`src/rtl/traffic_pkg.sv`:
```
// Shared state encodings, lamp decode and default timing for the intersection
// controllers and their benches.
package traffic_pkg;

    localparam int CNT_W = 8;

    localparam int DEF_MIN_GREEN = 4;
    localparam int DEF_MAX_GREEN = 16;
    localparam int DEF_YELLOW_T  = 3;
    localparam int DEF_ALLRED_T  = 2;
    localparam int DEF_WALK_T    = 6;

    typedef enum logic [2:0] {
        ST_AG  = 3'd0,
        ST_AY  = 3'd1,
        ST_AR1 = 3'd2,
        ST_BG  = 3'd3,
        ST_BY  = 3'd4,
        ST_AR2 = 3'd5,
        ST_PW  = 3'd6,
        ST_BAD = 3'd7
    } state_t;

    typedef enum logic {
        DIR_A = 1'b0,
        DIR_B = 1'b1
    } dir_t;

    typedef struct packed {
        logic ra;
        logic ya;
        logic ga;
        logic rb;
        logic yb;
        logic gb;
    } lamps_t;

    // Anything other than a green or yellow phase shows red both ways,
    // so an illegal code can never light a conflicting lamp.
    function automatic lamps_t lamps_for(state_t s);
        lamps_t l;
        l = '0;
        case (s)
            ST_AG: begin
                l.ga = 1'b1;
                l.rb = 1'b1;
            end
            ST_AY: begin
                l.ya = 1'b1;
                l.rb = 1'b1;
            end
            ST_BG: begin
                l.ra = 1'b1;
                l.gb = 1'b1;
            end
            ST_BY: begin
                l.ra = 1'b1;
                l.yb = 1'b1;
            end
            default: begin
                l.ra = 1'b1;
                l.rb = 1'b1;
            end
        endcase
        return l;
    endfunction

endpackage

```
`src/rtl/intersection_phase_scheduler_if.sv`:
```
// Sensor/request inputs and lamp/status outputs of the intersection scheduler.
interface intersection_phase_scheduler_if;

    logic       Ta;
    logic       Tb;
    logic       ped_req;
    logic       Ra;
    logic       Ya;
    logic       Ga;
    logic       Rb;
    logic       Yb;
    logic       Gb;
    logic       walk;
    logic       ped_ack;
    logic [2:0] phase;

    modport master (
        output Ta, Tb, ped_req,
        input  Ra, Ya, Ga, Rb, Yb, Gb, walk, ped_ack, phase
    );

    modport slave (
        input  Ta, Tb, ped_req,
        output Ra, Ya, Ga, Rb, Yb, Gb, walk, ped_ack, phase
    );

endinterface

```
`src/rtl/phase_timer.sv`:
```
// Phase timer: clears on a state change, otherwise counts up and holds at 255.
module phase_timer
    import traffic_pkg::*;
(
    input  logic             clk,
    input  logic             reset,
    input  logic             clear,
    output logic [CNT_W-1:0] cnt
);

    always_ff @(posedge clk or posedge reset) begin
        if (reset) begin
            cnt <= '0;
        end else if (clear) begin
            cnt <= '0;
        end else if (cnt != {CNT_W{1'b1}}) begin
            cnt <= cnt + 1'b1;
        end
    end

endmodule

```
`src/rtl/intersection_phase_scheduler.sv`:
```
// Two-street traffic phase scheduler with optional pedestrian walk phase.
// Define INTERSECTION_PED_EN to build the pedestrian logic in.
//
// state | meaning
// AG    | street A green, B red
// AY    | street A yellow, B red
// AR1   | all red after A, B green due next
// BG    | street B green, A red
// BY    | street B yellow, A red
// AR2   | all red after B, A green due next
// PW    | pedestrian walk, all red
// BAD   | illegal code, recovers to AR1
module intersection_phase_scheduler
    import traffic_pkg::*;
#(
    parameter int MIN_GREEN = DEF_MIN_GREEN,
    parameter int MAX_GREEN = DEF_MAX_GREEN,
    parameter int YELLOW_T  = DEF_YELLOW_T,
    parameter int ALLRED_T  = DEF_ALLRED_T,
    parameter int WALK_T    = DEF_WALK_T
) (
    input  logic                         clk,
    input  logic                         reset,
    intersection_phase_scheduler_if.slave bus
);

    localparam logic [CNT_W-1:0] MIN_M1    = 8'(MIN_GREEN - 1);
    localparam logic [CNT_W-1:0] MAX_M1    = 8'(MAX_GREEN - 1);
    localparam logic [CNT_W-1:0] YELLOW_M1 = 8'(YELLOW_T - 1);
    localparam logic [CNT_W-1:0] ALLRED_M1 = 8'(ALLRED_T - 1);
    localparam logic [CNT_W-1:0] WALK_M1   = 8'(WALK_T - 1);

    state_t           state;
    state_t           nxt;
    logic [CNT_W-1:0] cnt;
    logic             cnt_clear;
    dir_t             next_dir;
    logic             ped_pend;
    logic             pw_entry;
    logic             a_wait;
    logic             b_wait;
    logic             a_go;
    logic             b_go;
    lamps_t           lamps_q;
    logic             walk_q;
    logic             ack_q;

    phase_timer u_timer (
        .clk   (clk),
        .reset (reset),
        .clear (cnt_clear),
        .cnt   (cnt)
    );

    assign cnt_clear = (nxt != state);
    assign pw_entry  = (nxt == ST_PW) && (state != ST_PW);

`ifdef INTERSECTION_PED_EN
    localparam bit PED_EN = 1'b1;

    // A request arriving on the cycle walk starts still counts, earning another walk.
    always_ff @(posedge clk or posedge reset) begin
        if (reset) begin
            ped_pend <= 1'b0;
        end else begin
            ped_pend <= bus.ped_req | (ped_pend & ~pw_entry);
        end
    end
`else
    localparam bit PED_EN = 1'b0;

    logic unused_ped_req;
    assign ped_pend       = 1'b0;
    assign unused_ped_req = bus.ped_req;
`endif

    assign a_wait = bus.Tb | ped_pend;
    assign b_wait = bus.Ta | ped_pend;
    assign a_go   = ((cnt >= MIN_M1) && !bus.Ta && a_wait) || ((cnt >= MAX_M1) && a_wait);
    assign b_go   = ((cnt >= MIN_M1) && !bus.Tb && b_wait) || ((cnt >= MAX_M1) && b_wait);

    always_comb begin
        nxt = state;
        case (state)
            ST_AG:  if (a_go) nxt = ST_AY;
            ST_AY:  if (cnt == YELLOW_M1) nxt = ST_AR1;
            ST_AR1: if (cnt == ALLRED_M1) nxt = ped_pend ? ST_PW : ST_BG;
            ST_BG:  if (b_go) nxt = ST_BY;
            ST_BY:  if (cnt == YELLOW_M1) nxt = ST_AR2;
            ST_AR2: if (cnt == ALLRED_M1) nxt = ped_pend ? ST_PW : ST_AG;
            ST_PW: begin
                if (!PED_EN) begin
                    nxt = ST_AR1;
                end else if (cnt == WALK_M1) begin
                    nxt = (next_dir == DIR_B) ? ST_BG : ST_AG;
                end
            end
            default: nxt = ST_AR1;
        endcase
    end

    // Outputs are registered from the next state so they line up with the state register.
    always_ff @(posedge clk or posedge reset) begin
        if (reset) begin
            state    <= ST_AG;
            next_dir <= DIR_B;
            lamps_q  <= lamps_for(ST_AG);
            walk_q   <= 1'b0;
            ack_q    <= 1'b0;
        end else begin
            state <= nxt;
            if (nxt != state) begin
                if (nxt == ST_AR1) begin
                    next_dir <= DIR_B;
                end else if (nxt == ST_AR2) begin
                    next_dir <= DIR_A;
                end
            end
            lamps_q <= lamps_for(nxt);
            walk_q  <= PED_EN && (nxt == ST_PW);
            ack_q   <= PED_EN && pw_entry;
        end
    end

    assign bus.Ra      = lamps_q.ra;
    assign bus.Ya      = lamps_q.ya;
    assign bus.Ga      = lamps_q.ga;
    assign bus.Rb      = lamps_q.rb;
    assign bus.Yb      = lamps_q.yb;
    assign bus.Gb      = lamps_q.gb;
    assign bus.walk    = walk_q;
    assign bus.ped_ack = ack_q;
    assign bus.phase   = state;

endmodule

```
`src/flat_wrapper.sv`:
```
// flat-port wrapper written by rule: the top's interface ports become plain ports
module intersection_phase_scheduler_flat import traffic_pkg::*;
#(
    parameter int MIN_GREEN = DEF_MIN_GREEN,
    parameter int MAX_GREEN = DEF_MAX_GREEN,
    parameter int YELLOW_T  = DEF_YELLOW_T,
    parameter int ALLRED_T  = DEF_ALLRED_T,
    parameter int WALK_T    = DEF_WALK_T
)
  (clk, reset, bus_Ta, bus_Tb, bus_ped_req, bus_Ra, bus_Ya, bus_Ga, bus_Rb, bus_Yb, bus_Gb, bus_walk, bus_ped_ack, bus_phase);
  intersection_phase_scheduler_if bus_i ();
  input  logic clk;
  input  logic reset;
  input wire logic [$bits(bus_i.Ta)-1:0] bus_Ta;
  input wire logic [$bits(bus_i.Tb)-1:0] bus_Tb;
  input wire logic [$bits(bus_i.ped_req)-1:0] bus_ped_req;
  output wire logic [$bits(bus_i.Ra)-1:0] bus_Ra;
  output wire logic [$bits(bus_i.Ya)-1:0] bus_Ya;
  output wire logic [$bits(bus_i.Ga)-1:0] bus_Ga;
  output wire logic [$bits(bus_i.Rb)-1:0] bus_Rb;
  output wire logic [$bits(bus_i.Yb)-1:0] bus_Yb;
  output wire logic [$bits(bus_i.Gb)-1:0] bus_Gb;
  output wire logic [$bits(bus_i.walk)-1:0] bus_walk;
  output wire logic [$bits(bus_i.ped_ack)-1:0] bus_ped_ack;
  output wire logic [$bits(bus_i.phase)-1:0] bus_phase;
  assign bus_i.Ta = bus_Ta;
  assign bus_i.Tb = bus_Tb;
  assign bus_i.ped_req = bus_ped_req;
  assign bus_Ra = bus_i.Ra;
  assign bus_Ya = bus_i.Ya;
  assign bus_Ga = bus_i.Ga;
  assign bus_Rb = bus_i.Rb;
  assign bus_Yb = bus_i.Yb;
  assign bus_Gb = bus_i.Gb;
  assign bus_walk = bus_i.walk;
  assign bus_ped_ack = bus_i.ped_ack;
  assign bus_phase = bus_i.phase;
  intersection_phase_scheduler #(.MIN_GREEN(MIN_GREEN), .MAX_GREEN(MAX_GREEN), .YELLOW_T(YELLOW_T), .ALLRED_T(ALLRED_T), .WALK_T(WALK_T)) u_core (.clk(clk), .reset(reset), .bus(bus_i));
endmodule
```
`config.mk`:
```
export PLATFORM = asap7
export DESIGN_NAME = intersection_phase_scheduler_flat
export DESIGN_NICKNAME = d
export VERILOG_FILES = /design/src/rtl/traffic_pkg.sv /design/src/rtl/intersection_phase_scheduler_if.sv /design/src/rtl/phase_timer.sv /design/src/rtl/intersection_phase_scheduler.sv /design/src/flat_wrapper.sv
export SDC_FILE = /design/constraint.sdc
export NUM_CORES = 1
export LEC_CHECK = 0
export ABC_AREA = 1
export BUFFER_PORTS_ARGS = -buffer_cell BUFx2_ASAP7_75t_R
export CORE_MARGIN = 1
export CORE_UTILIZATION = 55
export CORNER = BC
export CTS_BUF_LIST = BUFx16f_ASAP7_75t_R
export DETAILED_ROUTE_END_ITERATION = 10
export GPL_ROUTABILITY_DRIVEN = 0
export PLACE_DENSITY = 0.77
export SLEW_MARGIN = 20
export SYNTH_ARGS = -nofsm -noshare
export SYNTH_HDL_FRONTEND = slang
export SYNTH_SLANG_ARGS = --single-unit
```
`constraint.sdc`:
```
# times in ps, capacitances in fF
create_clock -name clk -period 410 [get_ports clk]
set_clock_uncertainty 5 [all_clocks]
set_input_delay 123 -clock clk [delete_from_list [all_inputs] [get_ports clk]]
set_output_delay 123 -clock clk [all_outputs]
set_load 2 [all_outputs]
```
Word-level counts from Yosys, hierarchy flattened
Cells that the tools add are included.
Cells by class
  $add $sub $neg: 1
  order comparisons: 2
  eq/ne operators: 12
  muxes and demuxes: 15
  reduce and logical (&&, ||, !) cells: 15
Operators by type and width (count)
  2-to-1 mux 3 bit: 6
  case mux 3 bit (6 select lines): 1
  2-to-1 mux 8 bit: 2
  equality test 3 x 2 -> 1 bit (second input constant): 3
  equality test 3 bit (second input constant): 3
  adder 8 x 1 -> 8 bit (second input constant): 1
  equality test 8 x 1 -> 1 bit (second input constant): 1
  equality test 8 x 2 -> 1 bit (second input constant): 1
  greater-or-equal comparator 8 x 2 -> 1 bit (second input constant): 1
  greater-or-equal comparator 8 x 4 -> 1 bit (second input constant): 1
  inequality test 8 bit (second input constant): 1
  equality test 3 x 1 -> 1 bit (second input constant): 2
  logical AND 1 bit: 6
  zero test 3 bit: 2
  2-to-1 mux 1 bit: 6
  OR reduction 2 bit: 2
  inequality test 3 bit: 1
  zero test 1 bit: 2
  logical OR 1 bit: 2
  nonzero test 2 bit: 1
Storage, ports and cells
  register bits: 17
  output and inout bits: 11

Longest topological paths before layout
  depth after elaboration: 9
  gate-level depth with buffers: 10
  gate-level depth less buffers: 9

Cells and area by module
From an unflattened synthesis, not the netlist that was laid out.
Second synthesis, totals
  cells, all modules: 138
  area total of the unflattened synthesis: 18.108 sq um
Modules (own cells, without submodules)
  intersection_phase_scheduler: instances 1, cells an instance 90, area an instance 11.022 sq um, sequential area each 3.412 sq um
  phase_timer: instances 1, cells an instance 48, area an instance 7.086 sq um, sequential area each 3.033 sq um

Least setup slack after synthesis
Ideal clock, no wire load.
  kind: input-to-reg
  from: input bus_Tb
  to: register u_core.u_timer.cnt[0]
  data arrival time: 226.2 ps
  required time: 389.9 ps
  path slack: 163.7 ps
  stages on the path: 8
  buffers on the path: 1
  path through: INVx1 OA21x2 OAI21x1 NAND2x2 AND2x2 AOI21x1 BUFx6f NOR3x1
On the way
  cells in the longest elaborated chain, start to end: 8
  elaborated cells on any way between the ends: 13
  those cells by class: 1 x eq/ne; 4 x mux; 8 x reduce/logical
RTL lines
  start: declaration: RTL line flat_wrapper.sv:15  | input wire logic [$bits(bus_i.Tb)-1:0] bus_Tb;
  zero test 1 bit: RTL line intersection_phase_scheduler.sv:80  | assign b_go = ((cnt >= MIN_M1) && !bus.Tb && b_wait) || ((cnt >= MAX_M1) && b_wait);
  logical AND 1 bit (2 in series): RTL line intersection_phase_scheduler.sv:80
  logical OR 1 bit: RTL line intersection_phase_scheduler.sv:80
  2-to-1 mux 3 bit: RTL line intersection_phase_scheduler.sv:88  | ST_BG: if (b_go) nxt = ST_BY;
  case mux 3 bit (6 select lines) *: RTL line intersection_phase_scheduler.sv:84  | case (state)
  inequality test 3 bit *: RTL line intersection_phase_scheduler.sv:55  | assign cnt_clear = (nxt != state);
  2-to-1 mux 8 bit or nonzero test 2 bit (tied branches)
  end signal: assignment: RTL line phase_timer.sv:17  | cnt <= cnt + 1'b1;
  end: declaration: RTL line phase_timer.sv:8  | output logic [CNT_W-1:0] cnt
Mark *: on every way between the ends. The rest lies on a longest branch, timed or not.
A chain may end at the register's enable or synchronous reset.

Worst setup path after layout
  from: input bus_Ta
  to: register u_core.u_timer.cnt[7]
On the way
  cells in the longest elaborated chain, start to end: 8
  elaborated cells on any way between the ends: 13
  those cells by class: 1 x eq/ne; 4 x mux; 8 x reduce/logical
RTL lines
  start: declaration: RTL line flat_wrapper.sv:14  | input wire logic [$bits(bus_i.Ta)-1:0] bus_Ta;
  zero test 1 bit: RTL line intersection_phase_scheduler.sv:79  | assign a_go = ((cnt >= MIN_M1) && !bus.Ta && a_wait) || ((cnt >= MAX_M1) && a_wait);
  logical AND 1 bit (2 in series): RTL line intersection_phase_scheduler.sv:79
  logical OR 1 bit: RTL line intersection_phase_scheduler.sv:79
  2-to-1 mux 3 bit: RTL line intersection_phase_scheduler.sv:85  | ST_AG: if (a_go) nxt = ST_AY;
  case mux 3 bit (6 select lines) *: RTL line intersection_phase_scheduler.sv:84
  named net u_core.nxt[0]: RTL line intersection_phase_scheduler.sv:34  | state_t nxt;
  inequality test 3 bit *: RTL line intersection_phase_scheduler.sv:55
  2-to-1 mux 8 bit or nonzero test 2 bit (tied branches)
The timed path passes the listed nets; every way through them passes the cells marked *.

==> results_dict.tcl <==
set metrics [dict create \
    wl_per_cell_um 1.263 \
    ctsResizeCount 0 \
    placed_cell_area_um2 19.38 \
    timing.final.crit_period_ps 253.9 \
    postCtsSetupBuffers 0 \
    finalMaxSlewViolations 0 \
    die_x_um 7.611 \
    synthDistinctLibCells 23 \
    path_class "in2reg" \
    cts_sinks 17 \
    endpoint_kind "flop" \
    final_cell_area_um2 20.38 \
    avgSynthCellArea_um2 0.1364 \
    grt_overflow 0 \
    crit_fanout 8 \
    avgViaCountPerCell 5.304 \
    cts-root-buf "BUFx16f" \
    layout-drive-gt1-share 0.2468 \
    start_util 0.5767 \
    die-area_um2 57.93 \
    grt_pass1_wl_um 421 \
    drv_cap 0 \
    syn_inst 127 \
    wl_um 245 \
    drc_errors 0 \
    netlist_area_um2 17.32 \
    tightest_slew_ps 106.0 \
    max_slew_margin 0.6686 \
    hold_viol 0 \
    dr.pass1.iters 2 \
    outcome "completed" \
    setup-tns-final_ps 0 \
    insertedDiodeCount 0 \
    total_power_mw 0.3611 \
    die_y_um 7.611 \
    ios 16 \
    setup_violations 0 \
    crit_arrival_ps 261 \
    period_share 0.6193 \
    drt_iter0_drc 10 \
    cts_hold_buffers 0 \
    path_clk_slew_ps 7 \
    cts_tree "done" \
    final_core_util 0.6786 \
    rows 20 \
    clockBufferDepth 2 \
    cts.htree.levels 1 \
    dpl.hpwl_um 199.5 \
    start_kind "input port" \
    crit_required_ps 417 \
    ys_seq_elements 17 \
    timing.fmax_mhz 3938 \
    grt.total_usage 0.05737 \
    peakVddDrop_uv 6953 \
    antenna_left 0 \
    grt_pass1_vias 1038 \
    syn2layout_area_growth_pct 17.68 \
    numCtsBuffers 3 \
    coreArea_um2 30.03 \
    clock_latency_ps 28 \
    seq_area_frac_synth 0.3721 \
    rsz0062_at_grt "no" \
    powerDensity_nw_per_um2 17720 \
    vias 1029 \
    yosys_warnings 1 \
    p_leak_nw 10.20 \
    grt_max_degree 18 \
    portBuffers 12 \
    nets 160 \
    min_path_type "reg2reg" \
]
[flip-flops by register name, indices dropped and copies added, names as in the netlist]
signal,flops
u_core.bus.Ga,1
u_core.bus.Gb,1
u_core.bus.Ra,1
u_core.bus.Rb,1
u_core.bus.Ya,1
u_core.bus.Yb,1
u_core.bus.phase,3
u_core.u_timer.cnt,8
[critical path: stages]
cell	delay (ps)
BUFx2	13
INVx1	9
OAI21x1	10
NAND3x1	11
AOI21x1	17
NAND3x2	23
OAI21x1	35
NOR3x1	14
[placed cells by master, fill, tap and decap left out, drive strengths merged, types with 2 or more instances in the layout]
master,netlist,routed
NOR2,16,16
AOI21,4,4
TIELO,1,2
AND2,6,6
BUF,6,15
OAI21,6,6
TIEHI,1,17
NAND2,20,20
INV,25,26
NOR3,10,10
AND3,3,3
DFFASRHQN,17,17
AO21,2,2
OA21,3,3
XOR2,2,2
NAND3,4,4
[per-stage QoR]
step           hold WS [ps]  std cells  worst slack (ps)
2_1_floorplan         51.02        144             163.7
4_1_cts               53.15        194             156.7
5_1_grt               55.99        194             149.8
6_report              52.77        194             156.1
3_3_place_gp          52.07        190             131.2
3_5_place_dp          52.80        190             128.8
[metal layers]
metal | GRT usage | vias up | wire length [um]
M5 | 0.03175 | 0 | 12
M2 | 0.1101 | 561 | 85
M6 | 0 | 0 | 0
M4 | 0.01908 | 13 | 20
M3 | 0.1211 | 42 | 127
M1 | - | 413 | -
M7 | 0 | - | 0
[power by group]
part           internal (mW)  leakage, nW  switching, mW  total [mW]
clock network         0.0672        0.995         0.0253      0.0925
logic                 0.0616         7.37          0.115       0.177
registers             0.0747         1.84         0.0174      0.0921
total                  0.204         10.2          0.158       0.361
[cell type report]
| type | instances | area (um^2) |
|---|---|---|
| fillers | 161 | 9.652 |
| clock buffers | 3 | 0.9623 |
| well taps | 40 | 1.166 |
| clock inverters | 1 | 0.04374 |
| repair buffers | 12 | 0.8748 |
| inverters | 25 | 1.152 |
| flip-flops and latches | 17 | 6.444 |
| multi-input cells | 77 | 8.908 |
| tie cells | 19 | 0.8311 |
[kinds of logic (layout without fill, tap and decap cells)]
kind of cell    after synthesis  in the layout  share of synthesized area
simple gates                 59             59                     0.3914
buf+inv                      31             41                     0.1086
flops                        17             17                     0.3721
compound gates               15             15                    0.09512
xor+xnor                      3              3                    0.02778
other cells                   2             19                   0.005051
[synth_stat cells, drive strengths merged]
| cell | number | share of area |
|---|---|---|
| NOR3 | 10 | 0.093 |
| BUF | 6 | 0.042 |
| TIELO | 1 | 0.0025 |
| AOI21 | 4 | 0.027 |
| INV | 25 | 0.066 |
| AND3 | 3 | 0.015 |
| XOR2 | 2 | 0.019 |
| XNOR2 | 1 | 0.0093 |
| TIEHI | 1 | 0.0025 |
| NOR2 | 16 | 0.094 |
| NAND2 | 20 | 0.11 |
| AO21 | 2 | 0.010 |
| OA21 | 3 | 0.018 |
| AND2 | 6 | 0.030 |
| DFFASRHQN | 17 | 0.37 |
| OAI21 | 6 | 0.040 |
| NAND3 | 4 | 0.045 |
[final timing paths]
path / endpoint / slack (ps) / cells after the start / from
setup / recovery: u_core.u_timer.cnt[7] / 156 / 8 / bus_Ta
hold / removal: u_core.u_timer.cnt[6] / 53 / 2 / u_core.u_timer.cnt[7]
max in group asynchronous: u_core.bus.Ga / 242 / 2 / reset
min in group asynchronous: u_core.bus.Ya / 114 / 2 / reset
hold reg to reg: u_core.u_timer.cnt[6] / 53 / 2 / u_core.u_timer.cnt[7]
setup reg to reg: u_core.u_timer.cnt[0] / 174 / 8 / u_core.u_timer.cnt[1]
(Power assumes the default switching activity.)
